`config.mk`:
```
export PLATFORM = asap7
export DESIGN_NAME = hub75_rx
export DESIGN_NICKNAME = d
export VERILOG_FILES = /design/src/rtl/hub75_rx.sv
export SDC_FILE = /design/constraint.sdc
export NUM_CORES = 1
export LEC_CHECK = 0
export ABC_AREA = 1
export ABC_CLOCK_PERIOD_IN_PS = 380
export BUFFER_PORTS_ARGS = -buffer_cell BUFx2_ASAP7_75t_R
export CAP_MARGIN = 40
export CORE_MARGIN = 2
export CORE_UTILIZATION = 55
export CORNER = TC
export DETAILED_ROUTE_END_ITERATION = 10
export PLACE_DENSITY_LB_ADDON = 0.2
export SYNTH_ARGS = -nofsm -noshare
export SYNTH_HDL_FRONTEND = slang
export SYNTH_HIERARCHICAL = 1
export SYNTH_MINIMUM_KEEP_SIZE = 0
export SYNTH_SLANG_ARGS = --single-unit
```
`constraint.sdc`:
```
# times in ps, capacitances in fF
create_clock -name clk -period 380 [get_ports clk]
set_input_delay 76 -clock clk [delete_from_list [all_inputs] [get_ports clk]]
set_output_delay 76 -clock clk [all_outputs]
set_load 5 [all_outputs]
```
`src/rtl/hub75_rx.sv`:
```
// HUB75 panel receiver: rebuilds the top/bottom pixel rows that a HUB75 driver
// shifts out serially and presents each row on its latch strobe.

// One colour half of the panel: a COLS-deep, 3-bit-wide shift chain plus
// the row register it is copied into on a latch.
module hub75_rx_lane #(
  parameter int COLS = 32
) (
  input  logic                clk,
  input  logic                reset,
  input  logic                shift_en,
  input  logic                latch_en,
  input  logic [2:0]          din,
  output logic [3*COLS-1:0]   row
);
  logic [3*COLS-1:0] sh_q;
  logic [3*COLS-1:0] sh_d;

  // Column 0 takes the new pixel; every other column takes its lower neighbour.
  always_comb begin
    sh_d = sh_q;
    if (shift_en) sh_d = {sh_q[3*COLS-4:0], din};
  end

  // The row register copies the post-shift value, so a coincident shift is included.
  // The chain itself is never cleared by a latch.
  always_ff @(posedge clk) begin
    if (reset) begin
      sh_q <= '0;
      row  <= '0;
    end else begin
      sh_q <= sh_d;
      if (latch_en) row <= sh_d;
    end
  end
endmodule

module hub75_rx #(
  parameter int COLS = 32,
  parameter int ROWS = 8
) (
  input  logic                      clk,
  input  logic                      reset,
  input  logic                      sclk,
  input  logic                      blank,
  input  logic                      latch,
  input  logic [2:0]                rgb_top,
  input  logic [2:0]                rgb_bot,
  input  logic [$clog2(ROWS)-1:0]   addr,
  output logic [3*COLS-1:0]         row_top,
  output logic [3*COLS-1:0]         row_bot,
  output logic [$clog2(ROWS)-1:0]   row_addr,
  output logic                      display_on,
  output logic                      row_valid,
  output logic                      frame_done,
  output logic [$clog2(COLS)+1:0]   shift_cnt,
  output logic                      err_count,
  output logic                      err_unblank
);
  localparam int AW        = $clog2(ROWS);
  localparam int CW        = $clog2(COLS) + 2;
  localparam int NUM_LANES = 2;

  typedef enum logic [1:0] {IDLE, SHIFT, LATCHED} state_t;

  state_t state_q, state_d;

  logic sclk_q, latch_q;
  logic sclk_rise, latch_rise;
  logic [CW-1:0] cnt_pre;

  logic [NUM_LANES-1:0][2:0]        lane_din;
  logic [NUM_LANES-1:0][3*COLS-1:0] lane_row;

  assign sclk_rise  = sclk & ~sclk_q;
  assign latch_rise = latch & ~latch_q;

  assign lane_din = {rgb_bot, rgb_top};
  assign row_top  = lane_row[0];
  assign row_bot  = lane_row[1];

  genvar gi;
  generate
    for (gi = 0; gi < NUM_LANES; gi++) begin : g_lane
      hub75_rx_lane #(.COLS(COLS)) u_lane (
        .clk      (clk),
        .reset    (reset),
        .shift_en (sclk_rise),
        .latch_en (latch_rise),
        .din      (lane_din[gi]),
        .row      (lane_row[gi])
      );
    end
  endgenerate

  // Count including this cycle's shift; this is what the latch error check sees.
  always_comb begin
    cnt_pre = shift_cnt;
    if (sclk_rise && shift_cnt != {CW{1'b1}}) cnt_pre = shift_cnt + 1'b1;
  end

  // Edge detectors, shift counter, latched address, pulses and sticky errors.
  always_ff @(posedge clk) begin
    if (reset) begin
      sclk_q      <= 1'b0;
      latch_q     <= 1'b0;
      shift_cnt   <= '0;
      row_addr    <= '0;
      row_valid   <= 1'b0;
      frame_done  <= 1'b0;
      err_count   <= 1'b0;
      err_unblank <= 1'b0;
      display_on  <= 1'b0;
    end else begin
      sclk_q     <= sclk;
      latch_q    <= latch;
      display_on <= ~blank;
      row_valid  <= latch_rise;
      frame_done <= latch_rise && (addr == AW'(ROWS - 1));
      if (latch_rise) begin
        shift_cnt <= '0;
        row_addr  <= addr;
        if (cnt_pre != CW'(COLS)) err_count   <= 1'b1;
        if (!blank)               err_unblank <= 1'b1;
      end else begin
        shift_cnt <= cnt_pre;
      end
    end
  end

  // Protocol state register.
  always_ff @(posedge clk) begin
    if (reset) state_q <= IDLE;
    else       state_q <= state_d;
  end

  // Protocol tracking: a held latch level parks in LATCHED without re-latching.
  always_comb begin
    state_d = state_q;
    case (state_q)
      IDLE: begin
        if (latch_rise)     state_d = LATCHED;
        else if (sclk_rise) state_d = SHIFT;
      end
      SHIFT: begin
        if (latch_rise) state_d = LATCHED;
      end
      LATCHED: begin
        if (!latch) state_d = sclk_rise ? SHIFT : IDLE;
      end
      default: state_d = IDLE;
    endcase
  end
endmodule

```
==> After elaboration in Yosys (flattened, before gate mapping) <==
Cells that the tools add are included.
{ "totals": {"inputBits": 14, "ff_bits": 401, "elab_cells": 30, "out_inout_bits": 207} }
{ "classes": {"muxes": 3, "add_sub_neg": 1, "n_eq_ne": 3, "n_reduce_logical": 5, "n_bitwise": 5} }
{ "ops": {"columns": ["cell", "count"], "rows": [
  ["96-bit two-way mux", 2],
  ["7-bit by 1-bit adder with 7-bit output, second input constant", 1],
  ["7-bit two-way mux", 1],
  ["7-bit by 6-bit != test with 1-bit output, second input constant", 1],
  ["7-bit != test, second input constant", 1],
  ["2-bit AND reduction", 2],
  ["3-bit == test, second input constant", 1],
  ["1-bit inverter", 3],
  ["1-bit AND", 2],
  ["1-bit logical AND", 2],
  ["2-bit OR reduction", 1]
]} }

==> Depth between registers and ports, before layout <==
Gate-level depths: netlist (run 1).
{ "depth": {"word_depth": 6, "ltp_mapped": 8, "mapped_depth_nobuf": 8} }

==> Modules after synthesis <==
The synthesis (run 1) kept the hierarchy.
{ "modules_own_cells": {"columns": ["module", "cells_per_inst", "instances", "area_each_um2"], "rows": [
  ["hub75_rx_lane", 930, 2, 122.122],
  ["hub75_rx", 89, 1, 11.708]
]} }

==> Worst setup path before layout (run 1) <==
OpenSTA, ideal clock, no wires.
{ "synth_path": {"kind": "input to register", "from": "input port sclk", "to": "register g_lane[0].u_lane.row[24]", "path_buffers": 3, "setup_slack_ps": 140.2, "arrival_time_ps": 218.7, "stages": 8, "cell_sequence": "AND2x4 BUFx6f INVx2 BUFx6f BUFx6f NAND2x1 NAND2x1 AOI21x1"} }
{ "synth_via": {"elab_chain_len": 2} }
{ "synth_lines": {"columns": ["item", "line", "text"], "rows": [
  ["start: declaration", "44", "input logic sclk,"],
  ["1-bit AND", "75", "assign sclk_rise = sclk & ~sclk_q;"],
  ["96-bit two-way mux", "22", "if (shift_en) sh_d = {sh_q[3*COLS-4:0], din};"],
  ["end signal: assignment", "30", "row <= '0;"],
  ["end signal: assignment", "33", "if (latch_en) row <= sh_d;"],
  ["end: declaration", "14", "output logic [3*COLS-1:0] row"]
]} }
Every way passes these cells.
A chain may end at the register's enable or synchronous reset.

==> Worst setup path after layout (run 1) <==
{ "layout_path": {"from": "register sclk_q", "to": "register g_lane[0].u_lane.sh_q[72]"} }
{ "layout_via": {"elab_chain_len": 3} }
{ "layout_lines": {"columns": ["item", "line", "text"], "rows": [
  ["start: declaration", "68", "logic sclk_q, latch_q;"],
  ["start signal: assignment", "115", "sclk_q <= sclk;"],
  ["1-bit inverter", "75", null],
  ["1-bit AND", "75", null],
  ["via sclk_rise", "69", "logic sclk_rise, latch_rise;"],
  ["96-bit two-way mux", "22", null],
  ["end signal: assignment", "29", "sh_q <= '0;"],
  ["end signal: assignment", "32", "sh_q <= sh_d;"],
  ["end: declaration", "16", "logic [3*COLS-1:0] sh_q;"]
]} }
The timed path passes the listed nets, and every way through them passes these cells.

==> flow_summary.yaml, run 1 <==
run_status:
  status: "completed"
global_routing:
  grt_start_max_net_pins: 85
  busiest_layer: "M2"
  m4_usage_pct: 2.85
  first_global_vias: 13900
  grtUsagem2_pct: 18.4
  grt_pass1_wl_um: 6970
  grtUsageTotal_pct: 7.93
  grt_util_m3_pct: 15.9
  grt_overflow: 0
die:
  die_y_um: 25.6
  die_w_um: 25.6
  ios: 221
  dieArea_um2: 654
  row_count: 79
  coreArea_um2: 458
  start_util_pct: 55.8
sta:
  slew_headroom_pct: 23.8
  hold_viol_final: 0
  min_period_ps: 303
  skew_ps: 10.6
  maxSlewViolCount: 0
  finalCritPeriodShare_pct: 79.9
  fmax_ghz: 3.30
  hold_slack_ps: 7.58
  finalSetupViolCount: 0
  worst_slew_pin_slew_ps: 244
  fin_tns_setup_ps: 0
  rsz0062_at_grt: "no"
placement:
  gp_congestion: 0.551
  port-buffer-count: 220
  hpwl_um: 3070
synthesis:
  syn_area_per_cell_um2: 0.131
  synth_compound_area_share_pct: 18.2
  synth_area_um2: 256
  synth_xor_area_share_pct: 0.125
  yosys.area_share.simple_pct: 27.7
  synth_comb_area_leader: "simple AND/OR/NAND/NOR gates"
  yosysTopAreaCell: "DFFHQNx1"
  synthAdderAreaFrac_pct: 0
  synth_fp_nets: 1963
  synth_warnings: 34
  syn_inst: 1949
  yosysSeqAreaShare_pct: 45.7
  synthTopCellsByArea: "DFFHQNx1 46%, NAND2x1 19%, AOI21x1 8.9%"
  ys_ff_latch: 401
  ys_types: 26
  synth_top_cell_area_share_pct: 45.7
critical_path:
  end_kind: "register"
  worstPathMaxFanout: 65
  path_class: "register to register"
  cp-endpoint: "g_lane[0].u_lane/sh_q[72]"
  worstPathArrival_ps: 378
  timing.rr.start: "sclk_q"
  reg2reg_to: "g_lane[0].u_lane/sh_q[72]"
  rr_worst_depth: 5
  r2r_slack_ps: 77
  cp_data_required_time_ps: 454
  start_kind: "register"
  startpoint: "sclk_q"
detailed_routing:
  num_vias: 15000
  dr.pass1.iters: 3
  drt_iter0_drc: 247
  wl_per_cell_um: 1.92
  drt_drc_violations_left: 0
  drtAntennaViolNets: 0
  vias_per_cell: 6.59
  finalWirelength_um: 4380
clock_network:
  cts_buffers: 22
  clkSlewWorstSetupHoldPaths_ps: 19
  cts_max_path_buffers: 3
  htree_levels: 1
  clock_latency_ps: 95
  cts_root_buffer: "BUFx8"
  clock-sinks: 401
  cts_setup_buffers: 0
  cts_tree: "built"
finish:
  num_antenna_cells: 0
  fillers: 2430
  syn2layout_area_growth_pct: 9.43
  finish.net_count: 2125
  drive_gt1_share_pct: 15.5
pwr:
  peakVddDrop_uv: 5970
  p_leak_nw: 217
  powerDensity_mw_per_mm2: 10300
flow_run:
  drv_cap: 0
worst_hold_path:
  worstHoldPathType: "input pin to register"
[cell type report]
type	instances	area (um^2)	share of cell area, %
well taps	158	4.61	1.64
repair buffers	267	22.2	7.92
clock buffers	34	8.81	3.14
multi-input cells	1204	118	42.0
flip-flops and latches	401	117	41.7
inverters	215	9.64	3.44
clock inverters	2	0.146	0.0521
[cell usage in the layout, fill, tap and decap left out]
cell      instances
AND2x2           11
AND2x4            1
AND3x1            2
AND4x1            1
AO21x1            2
AO32x1            4
AOI21x1         196
BUFx10            6
BUFx16f          20
BUFx2           224
BUFx24            1
BUFx3            12
BUFx4f            4
BUFx6f           30
BUFx8             4
DFFHQNx1        401
INVx1           209
INVx2             2
INVx3             2
INVx4             2
INVx5             2
NAND2x1         563
NAND2x2           3
NAND3x1           4
NOR2x1          215
NOR2x2            2
NOR3x1            1
OA21x2            1
OAI21x1         196
XOR2x2            2
[power by group]
| group | internal (mW) | switching [mW] | leakage [nW] | total, mW |
|---|---|---|---|---|
| logic | 0.175 | 0.402 | 112 | 0.577 |
| clock network | 0.484 | 0.421 | 13.7 | 0.905 |
| registers | 1.37 | 0.0496 | 90.5 | 1.42 |
[registers in the layout (all words and copies together), names as in the netlist, 3 cells and up]
signal	count
shift_cnt	7
g_lane.u_lane/row	192
g_lane.u_lane/sh_q	192
row_addr	3
[worst min path at each step]
stage | from | slack, ps | endpoint | cells after the start
final | addr[2] | 8 | row_addr[2] | 2
after global routing | blank | 3 | display_on | 3
after CTS | blank | 2 | display_on | 3
after detailed placement | row_addr[1] | 64 | row_addr[1] | 2
after global placement | err_unblank | 63 | err_unblank | 2
after floorplan | g_lane[0].u_lane/sh_q[94] | 67 | g_lane[0].u_lane/row[94] | 3
[critical path, cell delays in order (launching register included)]
cell	delay (ps)
DFFHQNx1	63
AND2x4	46
BUFx10	43
NAND2x1	44
NAND2x1	20
NOR2x1	13
[metal layers]
metal	wire, um	up-vias
M1	-	6253
M2	1800	8072
M3	2070	545
M4	388	157
M5	129	4
M6	0	0
M7	0	-
[cell usage after synthesis]
cell type,count
AOI21x1,196
OAI21x1,196
BUFx2,90
XOR2x2,2
NAND2x1,563
BUFx4f,8
NAND2x2,3
BUFx4,1
NOR2x2,2
INVx3,2
DFFHQNx1,401
BUFx12f,2
NAND3x1,4
OA21x2,1
INVx1,209
AO21x1,2
AND2x2,11
AO32x1,4
AND3x1,2
AND4x1,1
BUFx3,8
INVx2,4
NOR2x1,215
AND2x4,1
BUFx6f,20
NOR3x1,1
[cells by family (layout without fill, tap and decap cells)]
kind of cell | count (synthesis) | in the layout
AOI/OAI and AO/OA | 399 | 399
xor gates and xnor gates | 2 | 2
buffers and inverters | 344 | 518
DFF | 401 | 401
and+or+nand+nor | 803 | 803
[through the flow]
stage	total power, mW	instances	cell area, um^2	utilization [%]	setup slack [ps]
2_1_floorplan	1.94	1949	256	-	140
3_3_place_gp	2.03	2242	271	59.1	77.4
3_5_place_dp	2.04	2242	271	59.1	74.2
4_1_cts	2.92	2281	280	61.1	77.5
5_1_grt	2.98	2281	280	61.1	72.4
6_report	2.90	2281	280	61.1	76.5
[repair_timing]
item | 4_1_cts | 5_1_grt
hold endpoints to repair | 2 | 0
gates resized for setup | 0 | 0
hold buffers | 3 | 0
(Power assumes the default switching activity.)
==> run 2: changes to the inputs <==
--- a/config.mk
+++ b/config.mk
@@ -5,8 +5,8 @@
 export SDC_FILE = /design/constraint.sdc
 export NUM_CORES = 1
 export LEC_CHECK = 0
-export ABC_AREA = 1
-export ABC_CLOCK_PERIOD_IN_PS = 380
+export ABC_AREA = 0
+export ABC_CLOCK_PERIOD_IN_PS = 310
 export BUFFER_PORTS_ARGS = -buffer_cell BUFx2_ASAP7_75t_R
 export CAP_MARGIN = 40
 export CORE_MARGIN = 2
==> constraint.sdc (replaced) <==
# times in ps, capacitances in fF
create_clock -name clk -period 310 [get_ports clk]
set_input_delay 62 -clock clk [delete_from_list [all_inputs] [get_ports clk]]
set_output_delay 62 -clock clk [all_outputs]
set_load 5 [all_outputs]
==> run 2 against run 1 <==
Sequential power rose by 22%. Design area fell by 7.7%. Cell count fell by 6.5%. Combinational power fell by 4.9%. First-iteration DRC count rose by 34%. Critical path depth fell by 3. Largest cell class is now registers. Wire length fell by 0.50%. Critical path type is now register to output port. Die area fell by 7.3%. Sequential cell count did not move. Synthesized area fell by 8.7%. Register-to-register slack got worse by 44 ps.
==> flow_summary.yaml, run 2 <==
synthesis:
  synthTopCellsByArea: "DFFHQNx1 50%, OAI21x1 9.3%, NOR2x1 7.4%"
  synth.most_common_cell: "DFFHQNx1"
  synth_top_cell_area_share_pct: 50.0
  ys_types: 26
  async_flop_share_pct: 0
  synth_area_um2: 234
  yosysTopAreaCell: "DFFHQNx1"
  yosysSeqAreaShare_pct: 50.0
  syn_area_per_cell_um2: 0.133
  synth_fp_nets: 1766
  ys_ff_latch: 401
  synth_warnings: 34
  ys.flop_type: "DFFHQNx1"
  ys_top_cells_by_count: "401 x DFFHQNx1, 211 x INVx1, 198 x NOR2x1, 196 x AO21x1, 193 x OR3x1"
  syn_inst: 1752
critical_path:
  start_kind: "register"
  path_class: "register to output port"
  startpoint: "shift_cnt[2]"
  worstPathArrival_ps: 230
  reg2reg_to: "g_lane[1].u_lane/row[59]"
  slowest_stage: "DFFHQNx1"
  cp_num_cells: 2
  rr_worst_depth: 6
  cpPeakStageDelay_ps: 67
  worstPathMaxFanout: 5
  cp-endpoint: "shift_cnt[2]"
  timing.rr.start: "sclk_q"
  cp_num_buf_inv: 2
  critPathTopFamily: "flip-flops"
  cp_data_required_time_ps: 248
  end_kind: "output port"
  r2r_slack_ps: 32
  path_cells: "INVx1, BUFx2"
die:
  start_util_pct: 56.3
  dieArea_um2: 606
  die_w_um: 24.6
  ios: 221
  die_y_um: 24.6
  coreArea_um2: 416
  row_count: 75
sta:
  min_period_ps: 292
  fin_tns_setup_ps: 0
  fmax_ghz: 3.43
  finalCritPeriodShare_pct: 94.2
  hold_slack_ps: 12.4
  maxSlewViolCount: 0
  hold_viol_final: 0
  slew_headroom_pct: 53.0
  finalSetupViolCount: 0
  skew_ps: 7.93
  rsz0062_at_grt: "no"
  worst_slew_pin_slew_ps: 150
detailed_routing:
  route.m3.wl_um: 2010
  vias_per_cell: 6.83
  wl_per_cell_um: 2.05
  num_vias: 14600
  drt_drc_violations_left: 0
  dr.pass1.iters: 4
  wl_m4_um: 422
  finalWirelength_um: 4360
  m2_length_um: 1820
  drtAntennaViolNets: 0
  drt_iter0_drc: 330
finish:
  reg.largest.list: "g_lane.u_lane/row x192, g_lane.u_lane/sh_q x192, shift_cnt x7"
  final_util_pct: 62.2
  finish.net_count: 1961
  drive_gt1_share_pct: 28.9
  syn2layout_area_growth_pct: 10.6
  final_cell_mix: "399 x DFFHQNx1, 262 x BUFx2, 209 x INVx1"
  seqCellArea_um2: 117
  multi_input_area_um2: 94.4
  final_common_cell: "DFFHQNx1"
  num_antenna_cells: 0
  fillers: 2213
global_routing:
  grt_pass1_wl_um: 6940
  grt_start_max_net_pins: 64
  grt_overflow: 0
  grtUsageTotal_pct: 8.40
  first_global_vias: 13600
pwr:
  p_leak_nw: 230
  powerDensity_mw_per_mm2: 13400
  peakVddDrop_uv: 4880
clock_network:
  clock-sinks: 401
  cts_buffers: 47
  cts_tree: "built"
  cts_setup_buffers: 0
  cts_max_path_buffers: 3
  clkSlewWorstSetupHoldPaths_ps: 16
  clock_latency_ps: 102
  htree_levels: 2
  cts_root_buffer: "BUFx4"
run_status:
  status: "completed"
worst_hold_path:
  worstHoldPathType: "input pin to register"
placement:
  port-buffer-count: 220
  hpwl_um: 2870
  gp_congestion: 0.544
flow_run:
  drv_cap: 0
run 2: cell count changes in the layout (fill, tap and decap cells not counted), moves of 38 or more:
cell / previous run / this run
NAND2x1: 563 / 10
AO21x1: 2 / 196
AOI21x1: 196 / 6
BUFx2: 224 / 262
OR3x1: 0 / 193
BUFx8: 4 / 45
AND2x2: 11 / 190
run 2: area by class of cell:
class	instances	share of cell area (%)
clock buffers	84	4.43
well taps	150	1.69
multi-input cells	1008	36.5
flip-flops and latches	401	45.2
inverters	215	3.69
repair buffers	274	8.44
run 2: kinds of logic after synthesis:
family / Yosys count / synth area share (%)
flops: 401 / 50.0
buf+inv: 343 / 9.59
compound gates: 406 / 17.8
simple gates: 602 / 22.6
run 2: worst min path at each step:
stage | from | to | cells past startpoint
after floorplan | reset | display_on | 1
after global placement | err_unblank | err_unblank | 2
after detailed placement | g_lane[1].u_lane/row[93] | g_lane[1].u_lane/row[93] | 2
after CTS | blank | err_unblank | 4
after global routing | addr[2] | frame_done | 4
final | reset | shift_cnt[6] | 3
run 2: layer usage:
metal	vias to the layer above	track usage, %	part of all wire [%]
M7	-	0	0
M6	0	0	0
M5	0	1.67	2.7
M4	167	3.61	9.7
M3	651	15.9	46
M2	7780	20.0	42
M1	5962	-	-
run 2: per-stage QoR:
| step | instances | cell area [um^2] | power [mW] | worst slack [ps] |
|---|---|---|---|---|
| after detailed placement | 2026 | 245 | 2.32 | 27.9 |
| after floorplan | 1752 | 234 | 2.24 | 48.9 |
| after global routing | 2132 | 259 | 3.55 | 2.71 |
| final | 2132 | 259 | 3.46 | 18.1 |
| after global placement | 2026 | 245 | 2.32 | 32.0 |
| after CTS | 2131 | 258 | 3.48 | 6.82 |
run 2: tightest hold or removal path, delay by kind of cell:
family          cells  cell delay [ps]
buf+inv             2               45
compound gates      1               15
run 2: what timing repair did:
| item | in CTS | in global routing |
|---|---|---|
| endpoints found under the hold margin | 31 | 1 |
| gates resized for setup | 0 | 3 |
| hold buffers | 21 | 1 |
| setup endpoints to repair | 0 | 2 |
run 2: where the power goes:
group          leakage (nW)  total [mW]  switching (mW)  internal (mW)
logic                   125       0.549           0.335          0.215
clock network          14.6        1.18           0.520          0.661
registers              90.0        1.73          0.0536           1.67
total                   230        3.46           0.908           2.55
==> run 3: changes to the inputs <==
--- a/config.mk
+++ b/config.mk
@@ -9,6 +9,7 @@
 export ABC_CLOCK_PERIOD_IN_PS = 310
 export BUFFER_PORTS_ARGS = -buffer_cell BUFx2_ASAP7_75t_R
 export CAP_MARGIN = 40
+export CORE_ASPECT_RATIO = 0.8
 export CORE_MARGIN = 2
 export CORE_UTILIZATION = 55
 export CORNER = TC
@@ -16,6 +17,4 @@
 export PLACE_DENSITY_LB_ADDON = 0.2
 export SYNTH_ARGS = -nofsm -noshare
 export SYNTH_HDL_FRONTEND = slang
-export SYNTH_HIERARCHICAL = 1
-export SYNTH_MINIMUM_KEEP_SIZE = 0
 export SYNTH_SLANG_ARGS = --single-unit
==> run 3 against run 2 <==
Clock skew up 2.5 ps. Synthesized area is 5.2% higher. Sequential cell count unchanged. Hold slack lost 6.7 ps. Combinational power decreased by 15%. Critical endpoint is now g_lane[0].u_lane.row[42].
==> flow_summary.yaml, run 3 <==
sta:
  worst_slew_pin_slew_ps: 219
  maxSlewViolCount: 0
  fin_tns_setup_ps: 0
  slew_headroom_pct: 31.4
  finalWorstSetupSlack_ps: 26.0
  fmax_ghz: 3.52
  rsz0062_at_grt: "no"
  finalCritPeriodShare_pct: 91.6
  finalSetupViolCount: 0
  skew_ps: 10.4
  hold_slack_ps: 5.69
  min_period_ps: 284
  hold_viol_final: 0
finish:
  drive_gt1_share_pct: 28.2
  reg.largest.list: "g_lane.u_lane.row x192, g_lane.u_lane.sh_q x192, shift_cnt x7"
  final_cell_mix: "401 x DFFHQNx1, 387 x INVx1, 234 x BUFx2"
  syn2layout_area_growth_pct: 0.131
  stdcell_count: 2039
  final_util_pct: 56.1
  num_antenna_cells: 0
  final_common_cell: "DFFHQNx1"
  fin_area_um2: 246
  finish.net_count: 1902
  fillers: 2299
placement:
  port-buffer-count: 220
  gp_congestion: 0.558
  hpwl_um: 2830
  post-place-cells: 1991
  pre_cts_slack_ps: 37.7
  place_area_um2: 236
synthesis:
  yosysTopAreaCell: "DFFHQNx1"
  synth_warnings: 1
  synth_fp_nets: 1932
  yosysSeqAreaShare_pct: 47.6
  syn_inst: 1918
  synth_top_cell_area_share_pct: 47.6
  synth.most_common_cell: "DFFHQNx1"
  ys.flop_type: "DFFHQNx1"
  ys_top_cells_by_count: "401 x DFFHQNx1, 387 x INVx1, 199 x NAND2x1, 196 x OA211x2, 187 x AND3x1"
  async_flop_share_pct: 0
  ys_ff_latch: 401
  syn_area_per_cell_um2: 0.128
  ys_types: 28
  synthTopCellsByArea: "DFFHQNx1 48%, OA211x2 9.3%, BUFx6f 8.0%"
  synth_area_um2: 246
die:
  ios: 221
  coreArea_um2: 439
  die_y_um: 22.9
  die_w_um: 27.6
  start_util_pct: 56.1
  row_count: 69
  dieArea_um2: 633
pwr:
  powerDensity_mw_per_mm2: 13500
  fin_total_pwr_mw: 3.32
  p_leak_nw: 227
  peakVddDrop_uv: 4250
detailed_routing:
  wl_per_cell_um: 2.11
  drtAntennaViolNets: 0
  num_vias: 14400
  finalWirelength_um: 4300
  drt_drc_violations_left: 0
  drt_iter0_drc: 536
  vias_per_cell: 7.04
  dr.pass1.iters: 4
clock_network:
  clock_latency_ps: 92
  cts_max_path_buffers: 3
  cts_root_buffer: "BUFx8"
  htree_levels: 1
  clkSlewWorstSetupHoldPaths_ps: 17
  clock-sinks: 401
  cts_buffers: 21
  cts_tree: "built"
  cts_resized: 0
critical_path:
  start_kind: "register"
  path_class: "register to register"
  worstPathArrival_ps: 366
  end_kind: "register"
  r2r_slack_ps: 26
  worstPathMaxFanout: 72
  cp_data_required_time_ps: 392
run_status:
  status: "completed"
global_routing:
  grt_overflow: 0
  first_global_vias: 12900
  grt_start_max_net_pins: 87
  grt_pass1_wl_um: 6730
  grtUsageTotal_pct: 7.84
worst_hold_path:
  worstHoldPathType: "input pin to register"
flow_run:
  drv_cap: 0
==> run 3: logic make-up (layout without fill, tap and decap cells) <==
group,after synthesis,in the layout,synth area share [%]
AO/OA/AOI/OAI,405,405,17.0
XOR/XNOR,1,1,0.0652
AND/OR/NAND/NOR,404,404,14.4
flip-flops,401,401,47.6
buffers and inverters,707,690,20.9
==> run 3: critical path: stages (launching register included) <==
cell      delay (ps)
DFFHQNx1          59
AND2x4            38
BUFx10            36
OA211x2           68
AO21x2            27
==> run 3: routing by layer <==
metal,vias up,GRT usage [%],wire (um),part of all wire [%]
M1,5806,-,-,-
M6,0,0,0,0
M4,154,3.16,430,10
M3,658,14.7,1950,45
M2,7742,19.0,1790,42
M7,-,0,0,0
M5,0,1.45,132,3.1
==> run 3: worst paths after layout <==
path	from	end	depth (start not counted)
setup / recovery	sclk_q	g_lane[0].u_lane.row[42]	4
setup reg to reg	sclk_q	g_lane[0].u_lane.row[42]	4
hold reg to reg	err_count	err_count	1
hold / removal	rgb_top[0]	g_lane[0].u_lane.sh_q[0]	2
==> run 3: power breakdown <==
part	internal [mW]	switching (mW)
combinational	0.183	0.284
sequential	1.66	0.0495
clock	0.623	0.517
total	2.47	0.850
==> run 3: layout make-up <==
class | instances | area, um^2 | share of cell area [%]
Sequential cell | 401 | 117 | 47.5
Multi-Input combinational cell | 810 | 77.6 | 31.5
Timing Repair Buffer | 265 | 21.3 | 8.63
Inverter | 389 | 17.1 | 6.96
Clock buffer | 34 | 9.13 | 3.71
Tap cell | 138 | 4.02 | 1.63
Clock inverter | 2 | 0.190 | 0.0770
==> run 3: repair_timing <==
action | 4_1_cts | 5_1_grt
endpoints found under the hold margin | 10 | 1
setup buffers | 0 | 0
endpoints found under the setup margin | 0 | 0
hold buffers | 11 | 1
